$ cat src/rtl/bus_arbiter.sv
// bus_arbiter: two-master round-robin arbiter in front of one shared slave bus.
// The granted master's request is forwarded combinationally to the slave.
// Its completion is returned to that master in the same cycle as s_response.
// Optional feature: define ARBITER_TIMEOUT_EN to abort a granted transfer
// after TIMEOUT_CYCLES cycles without s_response. The abort returns
// 32'hDEADBEEF and pulses timeout_error.
module bus_arbiter #(
  parameter int unsigned TIMEOUT_CYCLES = 255
) (
  input  logic        clk,
  input  logic        reset,
  input  logic        m0_read,
  input  logic        m0_write,
  input  logic [2:0]  m0_option,
  input  logic [31:0] m0_address,
  input  logic [31:0] m0_write_data,
  output logic [31:0] m0_read_data,
  output logic        m0_response,
  input  logic        m1_read,
  input  logic        m1_write,
  input  logic [2:0]  m1_option,
  input  logic [31:0] m1_address,
  input  logic [31:0] m1_write_data,
  output logic [31:0] m1_read_data,
  output logic        m1_response,
  output logic        s_read,
  output logic        s_write,
  output logic [2:0]  s_option,
  output logic [31:0] s_address,
  output logic [31:0] s_write_data,
  input  logic [31:0] s_read_data,
  input  logic        s_response,
  output logic        timeout_error
);

  typedef enum logic [1:0] {
    IDLE   = 2'd0,
    GRANT0 = 2'd1,
    GRANT1 = 2'd2
  } state_t;

  state_t state_q, state_d;
  // Index of the master that most recently completed (or timed out).
  // Reset to 1 so that master 0 wins the first contention.
  logic   last_grant_q, last_grant_d;

  logic        req0, req1;
  logic        sel1;
  logic        g_read, g_write, g_req;
  logic [2:0]  g_option;
  logic [31:0] g_address, g_write_data;
  logic        finish;
  logic [31:0] rdata;

`ifdef ARBITER_TIMEOUT_EN
  localparam int unsigned CW = $clog2(TIMEOUT_CYCLES + 1);
  // cnt_q is 0 in the first grant cycle. Firing at TIMEOUT_CYCLES-1 bounds
  // the wait to exactly TIMEOUT_CYCLES cycles in the grant state.
  localparam logic [CW-1:0] TO_LAST = CW'(TIMEOUT_CYCLES - 1);
  logic [CW-1:0] cnt_q, cnt_d;
`else
  logic unused_timeout_cfg;
  assign unused_timeout_cfg = (TIMEOUT_CYCLES == 0);
`endif

  assign req0 = m0_read | m0_write;
  assign req1 = m1_read | m1_write;

  // Select the request fields of whichever master the grant state names.
  assign sel1         = (state_q == GRANT1);
  assign g_read       = sel1 ? m1_read       : m0_read;
  assign g_write      = sel1 ? m1_write      : m0_write;
  assign g_option     = sel1 ? m1_option     : m0_option;
  assign g_address    = sel1 ? m1_address    : m0_address;
  assign g_write_data = sel1 ? m1_write_data : m0_write_data;
  assign g_req        = g_read | g_write;

  // Next-state, bus forwarding and completion routing.
  always_comb begin
    state_d       = state_q;
    last_grant_d  = last_grant_q;
    s_read        = 1'b0;
    s_write       = 1'b0;
    s_option      = '0;
    s_address     = '0;
    s_write_data  = '0;
    timeout_error = 1'b0;
    finish        = 1'b0;
    rdata         = '0;
`ifdef ARBITER_TIMEOUT_EN
    cnt_d         = cnt_q;
`endif
    unique case (state_q)
      IDLE: begin
        if (req0 && (!req1 || last_grant_q)) begin
          state_d = GRANT0;
        end else if (req1) begin
          state_d = GRANT1;
        end
`ifdef ARBITER_TIMEOUT_EN
        cnt_d = '0;
`endif
      end
      GRANT0, GRANT1: begin
        s_read       = g_read;
        s_write      = g_write;
        s_option     = g_option;
        s_address    = g_address;
        s_write_data = g_write_data;
        // A dropped request aborts silently. This takes priority over a
        // response that arrives in the same cycle.
        if (!g_req) begin
          state_d = IDLE;
        end else if (s_response) begin
          finish = 1'b1;
          rdata  = s_read_data;
        end
`ifdef ARBITER_TIMEOUT_EN
        else if (cnt_q == TO_LAST) begin
          finish        = 1'b1;
          rdata         = 32'hDEADBEEF;
          timeout_error = 1'b1;
        end else begin
          cnt_d = cnt_q + CW'(1);
        end
`endif
        if (finish) begin
          state_d      = IDLE;
          last_grant_d = sel1;
        end
      end
      default: state_d = IDLE;
    endcase
  end

  assign m0_response  = finish & ~sel1;
  assign m1_response  = finish & sel1;
  assign m0_read_data = (finish && !sel1) ? rdata : '0;
  assign m1_read_data = (finish && sel1)  ? rdata : '0;

  // State, round-robin pointer and timeout counter.
  always_ff @(posedge clk or negedge reset) begin
    if (!reset) begin
      state_q      <= IDLE;
      last_grant_q <= 1'b1;
`ifdef ARBITER_TIMEOUT_EN
      cnt_q        <= '0;
`endif
    end else begin
      state_q      <= state_d;
      last_grant_q <= last_grant_d;
`ifdef ARBITER_TIMEOUT_EN
      cnt_q        <= cnt_d;
`endif
    end
  end

endmodule

$ cat config.mk
export PLATFORM = ihp-sg13g2
export DESIGN_NAME = bus_arbiter
export DESIGN_NICKNAME = d
export VERILOG_FILES = /design/src/rtl/bus_arbiter.sv
export SDC_FILE = /design/constraint.sdc
export NUM_CORES = 1
export LEC_CHECK = 0
export BUFFER_PORTS_ARGS = -buffer_cell sg13g2_buf_2
export CAP_MARGIN = 25
export CORE_UTILIZATION = 29
export CTS_CLUSTER_DIAMETER = 50
export DETAILED_ROUTE_END_ITERATION = 16
export PLACE_DENSITY = 0.93
export SETUP_SLACK_MARGIN = 0.02
export SYNTH_ARGS = -nofsm -noshare
export SYNTH_HDL_FRONTEND = slang
export SYNTH_SLANG_ARGS = --single-unit
$ cat constraint.sdc
create_clock -name clk -period 0.9 [get_ports clk]
set_input_delay 0.18 -clock clk [delete_from_list [all_inputs] [get_ports clk]]
set_output_delay 0.18 -clock clk [all_outputs]
set_load 0.01 [all_outputs]
=== Word-level counts from Yosys, hierarchy flattened ===
Index checks and enable logic that the tools add are counted.

* Flip-flop bits (word level): 3
* Latch bits: 0
* Bits in writable memories: 0
* Bits in read-only memories: 0
* Input bits: 173
* Word-level logic and storage cells: 46
* Memories kept: 0

* Add/sub/neg operators: 0
* Multipliers: 0
* Divide/modulo/power cells: 0
* Order comparisons: 0
* Eq/ne operators: 4
* Shift-type cells: 0
* Mux-type cells: 24
* Bitwise logic cells: 6
* Reduce and logical (&&, ||, !) cells: 10

{| class="wikitable"
|+ Operator list
! cell !! count
|-
| $mux 32 || 9
|-
| $mux 1 || 8
|-
| $mux 2 || 4
|-
| $mux 3 || 2
|-
| $ne 3x3->1 const B || 2
|-
| $pmux 2 s2 || 1
|-
| $reduce_and 2->1 || 2
|-
| $logic_and 1x1->1 || 3
|-
| $or 1x1->1 || 3
|-
| $and 1x1->1 || 2
|-
| $eq 2x1->1 const B || 1
|-
| $eq 2x2->1 const B || 1
|-
| $logic_not 1->1 || 2
|-
| $logic_not 2->1 || 1
|-
| $reduce_or 2->1 || 1
|-
| $logic_or 1x1->1 || 1
|-
| $not 1->1 || 1
|}

=== Logic depth before layout (Yosys ltp) ===
Gate-level depths: netlist (run 1).

* Depth after elaboration: 8
* Mapped depth: 6
* Depth with buffers taken out: 3

=== Worst setup path before layout (run 1) ===
No wires, ideal clock.

* Kind: reg-to-output
* Start: register state_q[0]
* End: output port m0_read_data[10]
* Arrival time: 725 ps
* Required time: 720 ps
* Setup slack: -5 ps
* Stages on the path, launching flop included: 7
* Path through: dfrbpq_1 -> nor2b_2 -> buf_8 -> nand2b_2 -> buf_4 -> buf_8 -> nor2_1

* Longest elaborated chain between the ends: 8
* Elaborated cells on any way between the ends: 14
* Those cells by class: eq/ne: 2; mux: 8; bitwise: 1; reduce/logical: 3

{| class="wikitable"
|+ Ends and longest elaborated chain
! element !! line !! source
|-
| start: declaration || 42 || <nowiki>state_t state_q, state_d;</nowiki>
|-
| start signal: assignment || 150 || <nowiki>state_q <= state_d;</nowiki>
|-
| $eq 2x2->1 || 70, 93 ||
|-
| $mux 1 (on tied branches) || 71, 72 ||
|-
| $or 1x1->1 || 76 || <nowiki>assign g_req = g_read | g_write;</nowiki>
|-
| $mux 1 || 112 || <nowiki>if (!g_req) begin</nowiki>
|-
| $mux 1 (2 in a row) || 93 || <nowiki>unique case (state_q)</nowiki>
|-
| $logic_and 1x1->1 || 138 || <nowiki>assign m0_read_data = (finish && !sel1) ? rdata : '0;</nowiki>
|-
| $mux 32 * || 138 ||
|-
| end: declaration || 17 || <nowiki>output logic [31:0] m0_read_data,</nowiki>
|}

Mark *: on every way between the ends. The rest lies on a longest branch, timed or not. The select of a mux whose other input is x is not followed.

=== Worst setup path after layout (run 1) ===
* Start: register state_q[0]
* End: output port m1_read_data[15]

* Longest elaborated chain between the ends: 8
* Elaborated cells on any way between the ends: 13
* Those cells by class: eq/ne: 2; mux: 8; bitwise: 1; reduce/logical: 2

{| class="wikitable"
|+ Ends and longest elaborated chain
! element !! line !! source
|-
| $eq 2x2->1 || 70, 93 ||
|-
| $mux 1 (on tied branches) || 71, 72 ||
|-
| $or 1x1->1 || 76 ||
|-
| $mux 1 || 112 ||
|-
| $mux 1 (2 in a row) || 93 ||
|-
| $logic_and 1x1->1 || 139 || <nowiki>assign m1_read_data = (finish && sel1) ? rdata : '0;</nowiki>
|-
| $mux 32 * || 139 ||
|-
| end: declaration || 24 || <nowiki>output logic [31:0] m1_read_data,</nowiki>
|}

Marks and branches as above.

==> impl_results.md, run 1 <==
* Run status: finished, violations left
* Failing checks: setup timing
* Core area at 0.00853 mm²
* Final hold violations at 0
* Most Crowded Layer GR: Metal2
* CTS Buf Count at 3
* Global-route wire length before repair at 23900 µm
* Number of distinct library cells after synthesis at 17
* Max_cap viols at 0
* Pins Over Slew Limit at 0
* Die Y at 129 µm
* Commonest cells in the netlist: inv_1, a22oi_1, nor2_1, nand2_1, buf_2
* Largest area contributor in the netlist: a22oi_1
* Metal2 usage at 0.358
* Vias/cell at 5.40
* Hold Crit Class: in2async
* Worst r2r src: state_q[0]$_DFFE_PN0P_
* Peak VDD IR at 14.6 mV
* Clock buffer depth at 2
* FF-to-FF path depth at 6
* Worst Skew at 1.91 ps
* Total track usage at 0.133
* Critical path endpoint: m1_read_data[15]
* H-tree depth at 1
* Worst path required time at 720 ps
* Placer Congestion at 0.648
* # diodes at 0
* DIE AREA at 0.0167 mm²
* Max-fanout violation count at 0
* Worst-Skew Late Latency at 160 ps
* Grt ovf at 0
* Half-perimeter wire length after placement at 14800 µm
* Worst slew pin tran at 142 ps
* Yosys top cell area share at 0.290
* Ports at 309
* Sequential share of the synthesized area at 0.0569
* Initial Util at 0.303
* Total number of vias at 3496
* Synth top area cells: a22oi_1, nor2_1, inv_1, buf_8, nand2_1
* WL per Instance at 29.0 µm
* Vias in the first global route at 3147
* Most frequent cell after synthesis: inv_1
* Nets at 821
* Initial drt markers at 327
* Placed Instances at 629
* Kind of critical path: reg2out
* Final setup margin at -290 ps
* Num rows at 24
* Antenna Violating Nets Remaining at 0
* Total power at 0.00677 W
* Routed Wire Length at 18800 µm
* R2r endpoint: last_grant_q$_DFFE_PN1P_
* Area grow syn2layout at 160%
* Cell count after synthesis at 286
* IO buf count at 307
* DR pass1 iterations at 5
* Min Clock Period, post-route at 1190 ps
* Well Taps at 0
* Worst Setup End Kind: primary output
* Fmax at 0.840 GHz
* Worst Setup Start Kind: flop
* DRC at 0
* Largest net degree at the start of global routing at 9
* Initial antenna violation count at 0
* CTS Root Cell: buf_4
* Die Wd at 129 µm
* Worst-path maximum fanout at 6
* CTS tree: built
* Synth Flop Type: dfrbpq_1
* Crit path launch: state_q[0]$_DFFE_PN0P_
* Hold Buf Count CTS at 0
* YS warnings at 1
* RSZ-0062 raised after global routing: true
* Rel. slew slack at 0.943
* Worst-path clk slew at 30 ps
* Share of cells above drive strength 1 at 0.680
* Synthesized chip area reported by yosys at 0.00258 mm²
* Final core utilization at 0.788
* Period utilisation layout at 1.32
* Pwr/cell area at 1010 mW/mm²
* CP arrival at 1010 ps
* Final setup fails at 135
* Metal3 Usage GRT at 0.193
* R2R setup slack at 30 ps
* TNS Setup at -30750 ps
* CTS sink cnt at 3
* Synthesized cell area at 0.00258 mm²
* Non-Filler Instances at 647
* GRT Metal4 Usage at 0
* Syn_area_per_cell at 9.03 µm²
* Yosys reg bits at 3
* Post-Syn Nets at 459
* Static Leakage at 208 nW
[state kept, by name (all words and copies together) (netlist names)]
signal and count:
last_grant_q 1, state_q 2
[routing by layer]
layer	wire (µm)	up-vias
Metal1	-	1633
Metal5	43	-
Metal3	7620	225
Metal4	1270	6
Metal2	9840	1632
[placed cells by master (no fill, tap or decap)]
cell,netlist,final
dfrbpq_2,0,2
and2_1,1,1
buf_2,12,323
nor2_1,67,4
nor2_2,0,63
dfrbpq_1,3,1
buf_1,4,19
nor3_1,2,2
nand2b_2,2,2
nor4_1,3,2
inv_1,73,74
nor2b_2,2,2
nor4_2,0,1
tielo,1,1
buf_4,2,3
nand3b_1,1,1
o21ai_1,1,1
a22oi_1,69,69
buf_16,0,8
nand2_1,32,32
buf_8,11,36
[worst max-delay path, stage by stage, from the launching register on]
cell,delay (ps)
dfrbpq_2,180
buf_2,70
nor2b_2,70
buf_8,100
nand2b_2,50
buf_8,100
buf_8,90
nor2_1,80
buf_2,110
[power breakdown]
group / total, W / internal (W) / switching [W]
sequential: 0.000302 / 0.000279 / 0.0000234
clock: 0.000175 / 0.000124 / 0.0000511
combinational: 0.00630 / 0.00345 / 0.00285
total: 0.00677 / 0.00385 / 0.00292
[per-stage QoR]
step                hold slack, ps  area (µm²)  worst slack (ps)
global placement               321        5630              -113
detailed placement             324        5630              -179
finish                         212        6730              -290
floorplan                      277        2630             -4.96
CTS                            215        6440              -244
global route                   217        6730              -342
[how the worst min path moves through the flow]
stage	end	cells after the start
after floorplan	last_grant_q$_DFFE_PN1P_	0
after global placement	last_grant_q$_DFFE_PN1P_	2
after detailed placement	last_grant_q$_DFFE_PN1P_	2
after CTS	last_grant_q$_DFFE_PN1P_	1
after global routing	state_q[1]$_DFFE_PN0P_	1
final	state_q[0]$_DFFE_PN0P_	1
[cell families after synthesis]
kind of cell / Yosys count / synth area share
buffers and inverters: 102 / 0.319
AND/OR/NAND/NOR: 110 / 0.328
other: 1 / 0.00281
flip-flops: 3 / 0.0569
AO/OA/AOI/OAI: 70 / 0.294
[final cells by class]
type | count | area, µm²
tie | 1 | 7.26
multi-input combinational | 180 | 1850
sequential | 3 | 151
timing repair buffer | 386 | 4280
inverter | 73 | 397
clock inverter | 1 | 5.44
fill | 326 | 1810
clock buffer | 3 | 43.5
[repair_timing]
action / CTS / global route
setup buffers: 16 / 0
resized for setup: 95 / 41
gates cloned: 0 / 0
endpoints found under the setup margin: 136 / 136
pin swaps: 65 / 14
No activity file was read; power rests on OpenSTA's default activity.
==> run 2, diff against run 1 <==
--- a/config.mk
+++ b/config.mk
@@ -10,6 +10,7 @@
 export CORE_UTILIZATION = 29
 export CTS_CLUSTER_DIAMETER = 50
 export DETAILED_ROUTE_END_ITERATION = 16
+export MAX_ROUTING_LAYER = Metal4
 export PLACE_DENSITY = 0.93
 export SETUP_SLACK_MARGIN = 0.02
 export SYNTH_ARGS = -nofsm -noshare
==> impl_results.md, run 2 (synthesis results as in run 1) <==
* Run status: finished, violations left
* Failing checks: setup timing
* Largest Register: state_q
* Clock buffer depth at 2
* Ports at 309
* Most used cell, CP: buf_8
* Share of cells above drive strength 1 at 0.681
* Initial Util at 0.303
* Max-fanout violation count at 0
* Largest net degree at the start of global routing at 9
* R2R setup slack at -20 ps
* Routed Wire Length at 18700 µm
* WL Metal2 at 9860 µm
* CTS tree: built
* Most common cell after layout, fill and taps aside: buf_2
* Metal4 Wirelength at 1140 µm
* Worst Setup End Kind: primary output
* CTS sink cnt at 3
* Period utilisation layout at 1.31
* Vias/cell at 5.34
* Final hold violations at 0
* Antenna Violating Nets Remaining at 0
* Pwr/cell area at 1010 mW/mm²
* DIE AREA at 0.0167 mm²
* DRC at 0
* Worst-path clk slew at 30 ps
* Initial drt markers at 360
* Worst Skew at 1.16 ps
* Crit-path slowest cell: dfrbpq_2
* R2r endpoint: last_grant_q$_DFFE_PN1P_
* Fmax at 0.849 GHz
* # diodes at 0
* Worst Setup Start Kind: flop
* Worst slew pin tran at 144 ps
* Half-perimeter wire length after placement at 14800 µm
* TNS Setup at -30880 ps
* Kind of critical path: reg2out
* Core area at 0.00853 mm²
* Final core utilization at 0.794
* Delay of the slowest cell on the worst path at 180 ps
* Pins Over Slew Limit at 0
* Initial antenna violation count at 0
* Final setup margin at -278 ps
* Largest regs: state_q: 2 flops, last_grant_q: 1 flops
* Metal3 routed WL at 7670 µm
* Global-route wire length before repair at 23900 µm
* Num rows at 24
* Die Wd at 129 µm
* H-tree depth at 1
* CTS Root Cell: buf_4
* Rel. slew slack at 0.943
* Hold Crit Class: in2async
* WL per Instance at 28.8 µm
* Commonest cells after routing, fill and taps aside: buf_2, inv_1, a22oi_1, nor2_2, buf_8
* Largest register FFs at 2
* Total track usage at 0.184
* Placer Congestion at 0.820
* CTS Buf Count at 3
* Non-Filler Instances at 649
* Worst-Skew Late Latency at 160 ps
* Final setup fails at 136
* Peak VDD IR at 14.7 mV
* Post-place setup slack at -179 ps
* Die Y at 129 µm
* Max_cap viols at 0
* Worst path required time at 720 ps
* FF-to-FF path depth at 6
* Nets at 823
* Grt ovf at 0
* CP arrival at 1000 ps
* Vias in the first global route at 3178
* Fillers at 319
* Worst r2r src: state_q[0]$_DFFE_PN0P_
* DR pass1 iterations at 5
* Static Leakage at 206 nW
* Worst-path maximum fanout at 6
* Well Taps at 0
* IO buf count at 307
* Min Clock Period, post-route at 1180 ps
* Area grow syn2layout at 162%
* Worst path cell trace: buf_2 > nor2b_2 > buf_8 > nand2b_2 > buf_8 > buf_8 > nor2_2 > buf_2
* RSZ-0062 raised after global routing: true
* Placed Instances at 629
* Hold Buf Count CTS at 0
* Total number of vias at 3468
## run 2: cell types whose count changed in the layout (fill, tap and decap cells not counted)
cell,change
buf_8,+2
## run 2: final cells by class
cell class,count,area [µm²],area share
Inverter,73,397,0.0586
Clock buffer,3,43.5,0.00643
Timing Repair Buffer,388,4330,0.639
Tie cell,1,7.26,0.00107
Multi-Input combinational cell,180,1850,0.272
Clock inverter,1,5.44,0.000803
Sequential cell,3,151,0.0222
## run 2: metrics by stage
stage / area, µm² / total power (W) / hold WS [ps]
2_1_floorplan: 2630 / 0.00272 / 277
3_5_place_dp: 5630 / 0.00466 / 324
4_1_cts: 6440 / 0.00612 / 215
3_3_place_gp: 5630 / 0.00450 / 321
5_1_grt: 6780 / 0.00722 / 217
6_report: 6780 / 0.00685 / 214
## run 2: critical path: cells and delay by family, from the launching register on
kind / cells / cell delay (ps)
AND/OR/NAND/NOR: 3 / 180
buffers and inverters: 5 / 470
flip-flops: 1 / 180
## run 2: routing by layer
metal	vias up	part of all wire	global-route usage
Metal3	201	0.41	0.192
Metal4	0	0.061	0
Metal1	1638	-	-
Metal2	1629	0.53	0.359
Metal5	-	0	-
## run 2: report_power, final
group          total [W]  internal [W]  switching (W)
logic            0.00637       0.00352        0.00285
registers       0.000304      0.000279      0.0000253
clock network   0.000175      0.000124      0.0000502
## run 2: what timing repair did
action | in CTS | in global routing
cloned | 0 | 0
setup endpoints to repair | 136 | 136
pin swaps | 65 | 21
hold endpoints to repair | 0 | 0
gates resized for setup | 95 | 47
setup buffers | 16 | 2
## run 2: how the worst max path moves through the flow
stage          slack, ps                to  cells past startpoint              startpoint
6_report            -280   m1_read_data[3]                      8  state_q[0]$_DFFE_PN0P_
5_1_grt             -320   m1_read_data[7]                      8  state_q[0]$_DFFE_PN0P_
3_5_place_dp        -180  s_write_data[22]                      6  state_q[1]$_DFFE_PN0P_
4_1_cts             -240     s_address[16]                      7  state_q[0]$_DFFE_PN0P_
3_3_place_gp        -110     s_address[30]                      6  state_q[1]$_DFFE_PN0P_
2_1_floorplan         -5  m0_read_data[10]                      6  state_q[0]$_DFFE_PN0P_
==> run 3, diff against run 2 <==
==> constraint.sdc (replaced) <==
create_clock -name clk -period 0.9 [get_ports clk]
set_input_delay 0.045 -clock clk [delete_from_list [all_inputs] [get_ports clk]]
set_output_delay 0.045 -clock clk [all_outputs]
set_load 0.01 [all_outputs]
==> impl_results.md, run 3 (synthesis results as in run 1) <==
* Failing checks: setup timing
* WL per Instance at 27.1 µm
* Worst-Skew Late Latency at 150 ps
* Pins Over Slew Limit at 0
* Grt ovf at 0
* Kind of critical path: reg2out
* DR pass1 iterations at 5
* Clock buffer depth at 2
* Well Taps at 0
* Ports at 309
* IO buf count at 307
* Largest regs: state_q: 2 flops, last_grant_q: 1 flops
* Routed Wire Length at 17000 µm
* CTS Root Cell: buf_4
* Hold Crit Class: in2async
* Placer Congestion at 0.816
* Final setup fails at 129
* Initial drt markers at 315
* Vias/cell at 5.19
* Most common cell after layout, fill and taps aside: buf_2
* Fillers at 404
* TNS Setup at -9900 ps
* Final hold violations at 0
* RSZ-0062 raised after global routing: true
* Peak VDD IR at 17.0 mV
* Half-perimeter wire length after placement at 14900 µm
* Largest Register: state_q
* Period utilisation layout at 1.12
* Total track usage at 0.177
* Largest register FFs at 2
* Area grow syn2layout at 144%
* Static Leakage at 215 nW
* R2R setup slack at 130 ps
* Worst Skew at 1.20 ps
* # diodes at 0
* Nets at 799
* CTS tree: built
* Worst Setup End Kind: primary output
* Initial antenna violation count at 0
* Worst-path clk slew at 30 ps
* Max_cap viols at 0
* Initial Util at 0.303
* H-tree depth at 1
* Share of cells above drive strength 1 at 0.635
* Run status: finished, violations left
* DIE AREA at 0.0167 mm²
* CP arrival at 970 ps
* Worst Setup Start Kind: flop
* Largest net degree at the start of global routing at 9
* CTS sink cnt at 3
* Worst path required time at 850 ps
* Die Y at 129 µm
* Commonest cells after routing, fill and taps aside: buf_2, inv_1, a22oi_1, nor2_1
* Final setup margin at -111 ps
* CTS Buf Count at 3
* DRC at 0
* Fmax at 0.989 GHz
* Total power at 0.00627 W
* Die Wd at 129 µm
* Min Clock Period, post-route at 1010 ps
* Global-route wire length before repair at 23200 µm
* Pwr/cell area at 996 mW/mm²
* Max-fanout violation count at 0
* Total number of vias at 3245
* Rel. slew slack at 0.911
* Num rows at 24
* Worst-path maximum fanout at 7
* Antenna Violating Nets Remaining at 0
* Vias in the first global route at 3138
* Core area at 0.00853 mm²
* Worst slew pin tran at 223 ps
## run 3: cell count changes in the layout (fill, tap and decap cells not counted), sizes merged
cell	change
buf	-24
## run 3: report_power, final
part           internal (W)  switching [W]
Clock              0.000124      0.0000461
Sequential         0.000279      0.0000291
Combinational       0.00320        0.00259
Total               0.00360        0.00267
## run 3: per-layer routing
metal / track usage / wire [µm]
Metal3: 0.187 / 7180
Metal5: - / 0
Metal4: 0.00315 / 1090
Metal2: 0.338 / 8690
## run 3: final cells by class
cell class | count | area [µm²] | share of cell area
tie cells | 1 | 7.26 | 0.00115
inverters | 73 | 397 | 0.0631
clock inverters | 1 | 5.44 | 0.000864
flip-flops and latches | 3 | 151 | 0.0239
multi-input cells | 180 | 1720 | 0.273
repair buffers | 364 | 3970 | 0.631
clock buffers | 3 | 43.5 | 0.00691
## run 3: worst max-delay path: stages (launching register included)
cell and delay, ps:
dfrbpq_2 180, buf_2 80, nor2b_2 60, buf_8 90
nand2b_2 50, buf_8 90, buf_8 90, nor2_1 70
buf_2 100
## run 3: through the flow
step                      setup WS (ps)  std cells  area (µm²)  utilization  hold slack, ps
after floorplan                     130        286        2580            -             142
after global placement            -20.0        610        5430        0.636             228
after detailed placement           -102        610        5430        0.636             228
after global routing               -173        625        6300        0.738            68.3
after CTS                          -106        624        6050        0.709            70.0
final                              -111        625        6300        0.738            70.4
## run 3: timing repair
action | CTS | global route
gates resized for setup | 76 | 23
hold buffers | 0 | 0
setup endpoints to repair | 135 | 135
pin swaps | 33 | 22
gates cloned | 0 | 0
setup buffers | 10 | 1
## run 3: worst paths after layout
path,depth (start not counted),start,to
hold reg to reg,2,last_grant_q$_DFFE_PN1P_,last_grant_q$_DFFE_PN1P_
max in group asynchronous,1,reset,last_grant_q$_DFFE_PN1P_
setup / recovery,8,state_q[0]$_DFFE_PN0P_,m1_read_data[28]
setup reg to reg,4,state_q[1]$_DFFE_PN0P_,last_grant_q$_DFFE_PN1P_
hold / removal,1,reset,state_q[1]$_DFFE_PN0P_
min in group clk,3,s_response,state_q[0]$_DFFE_PN0P_
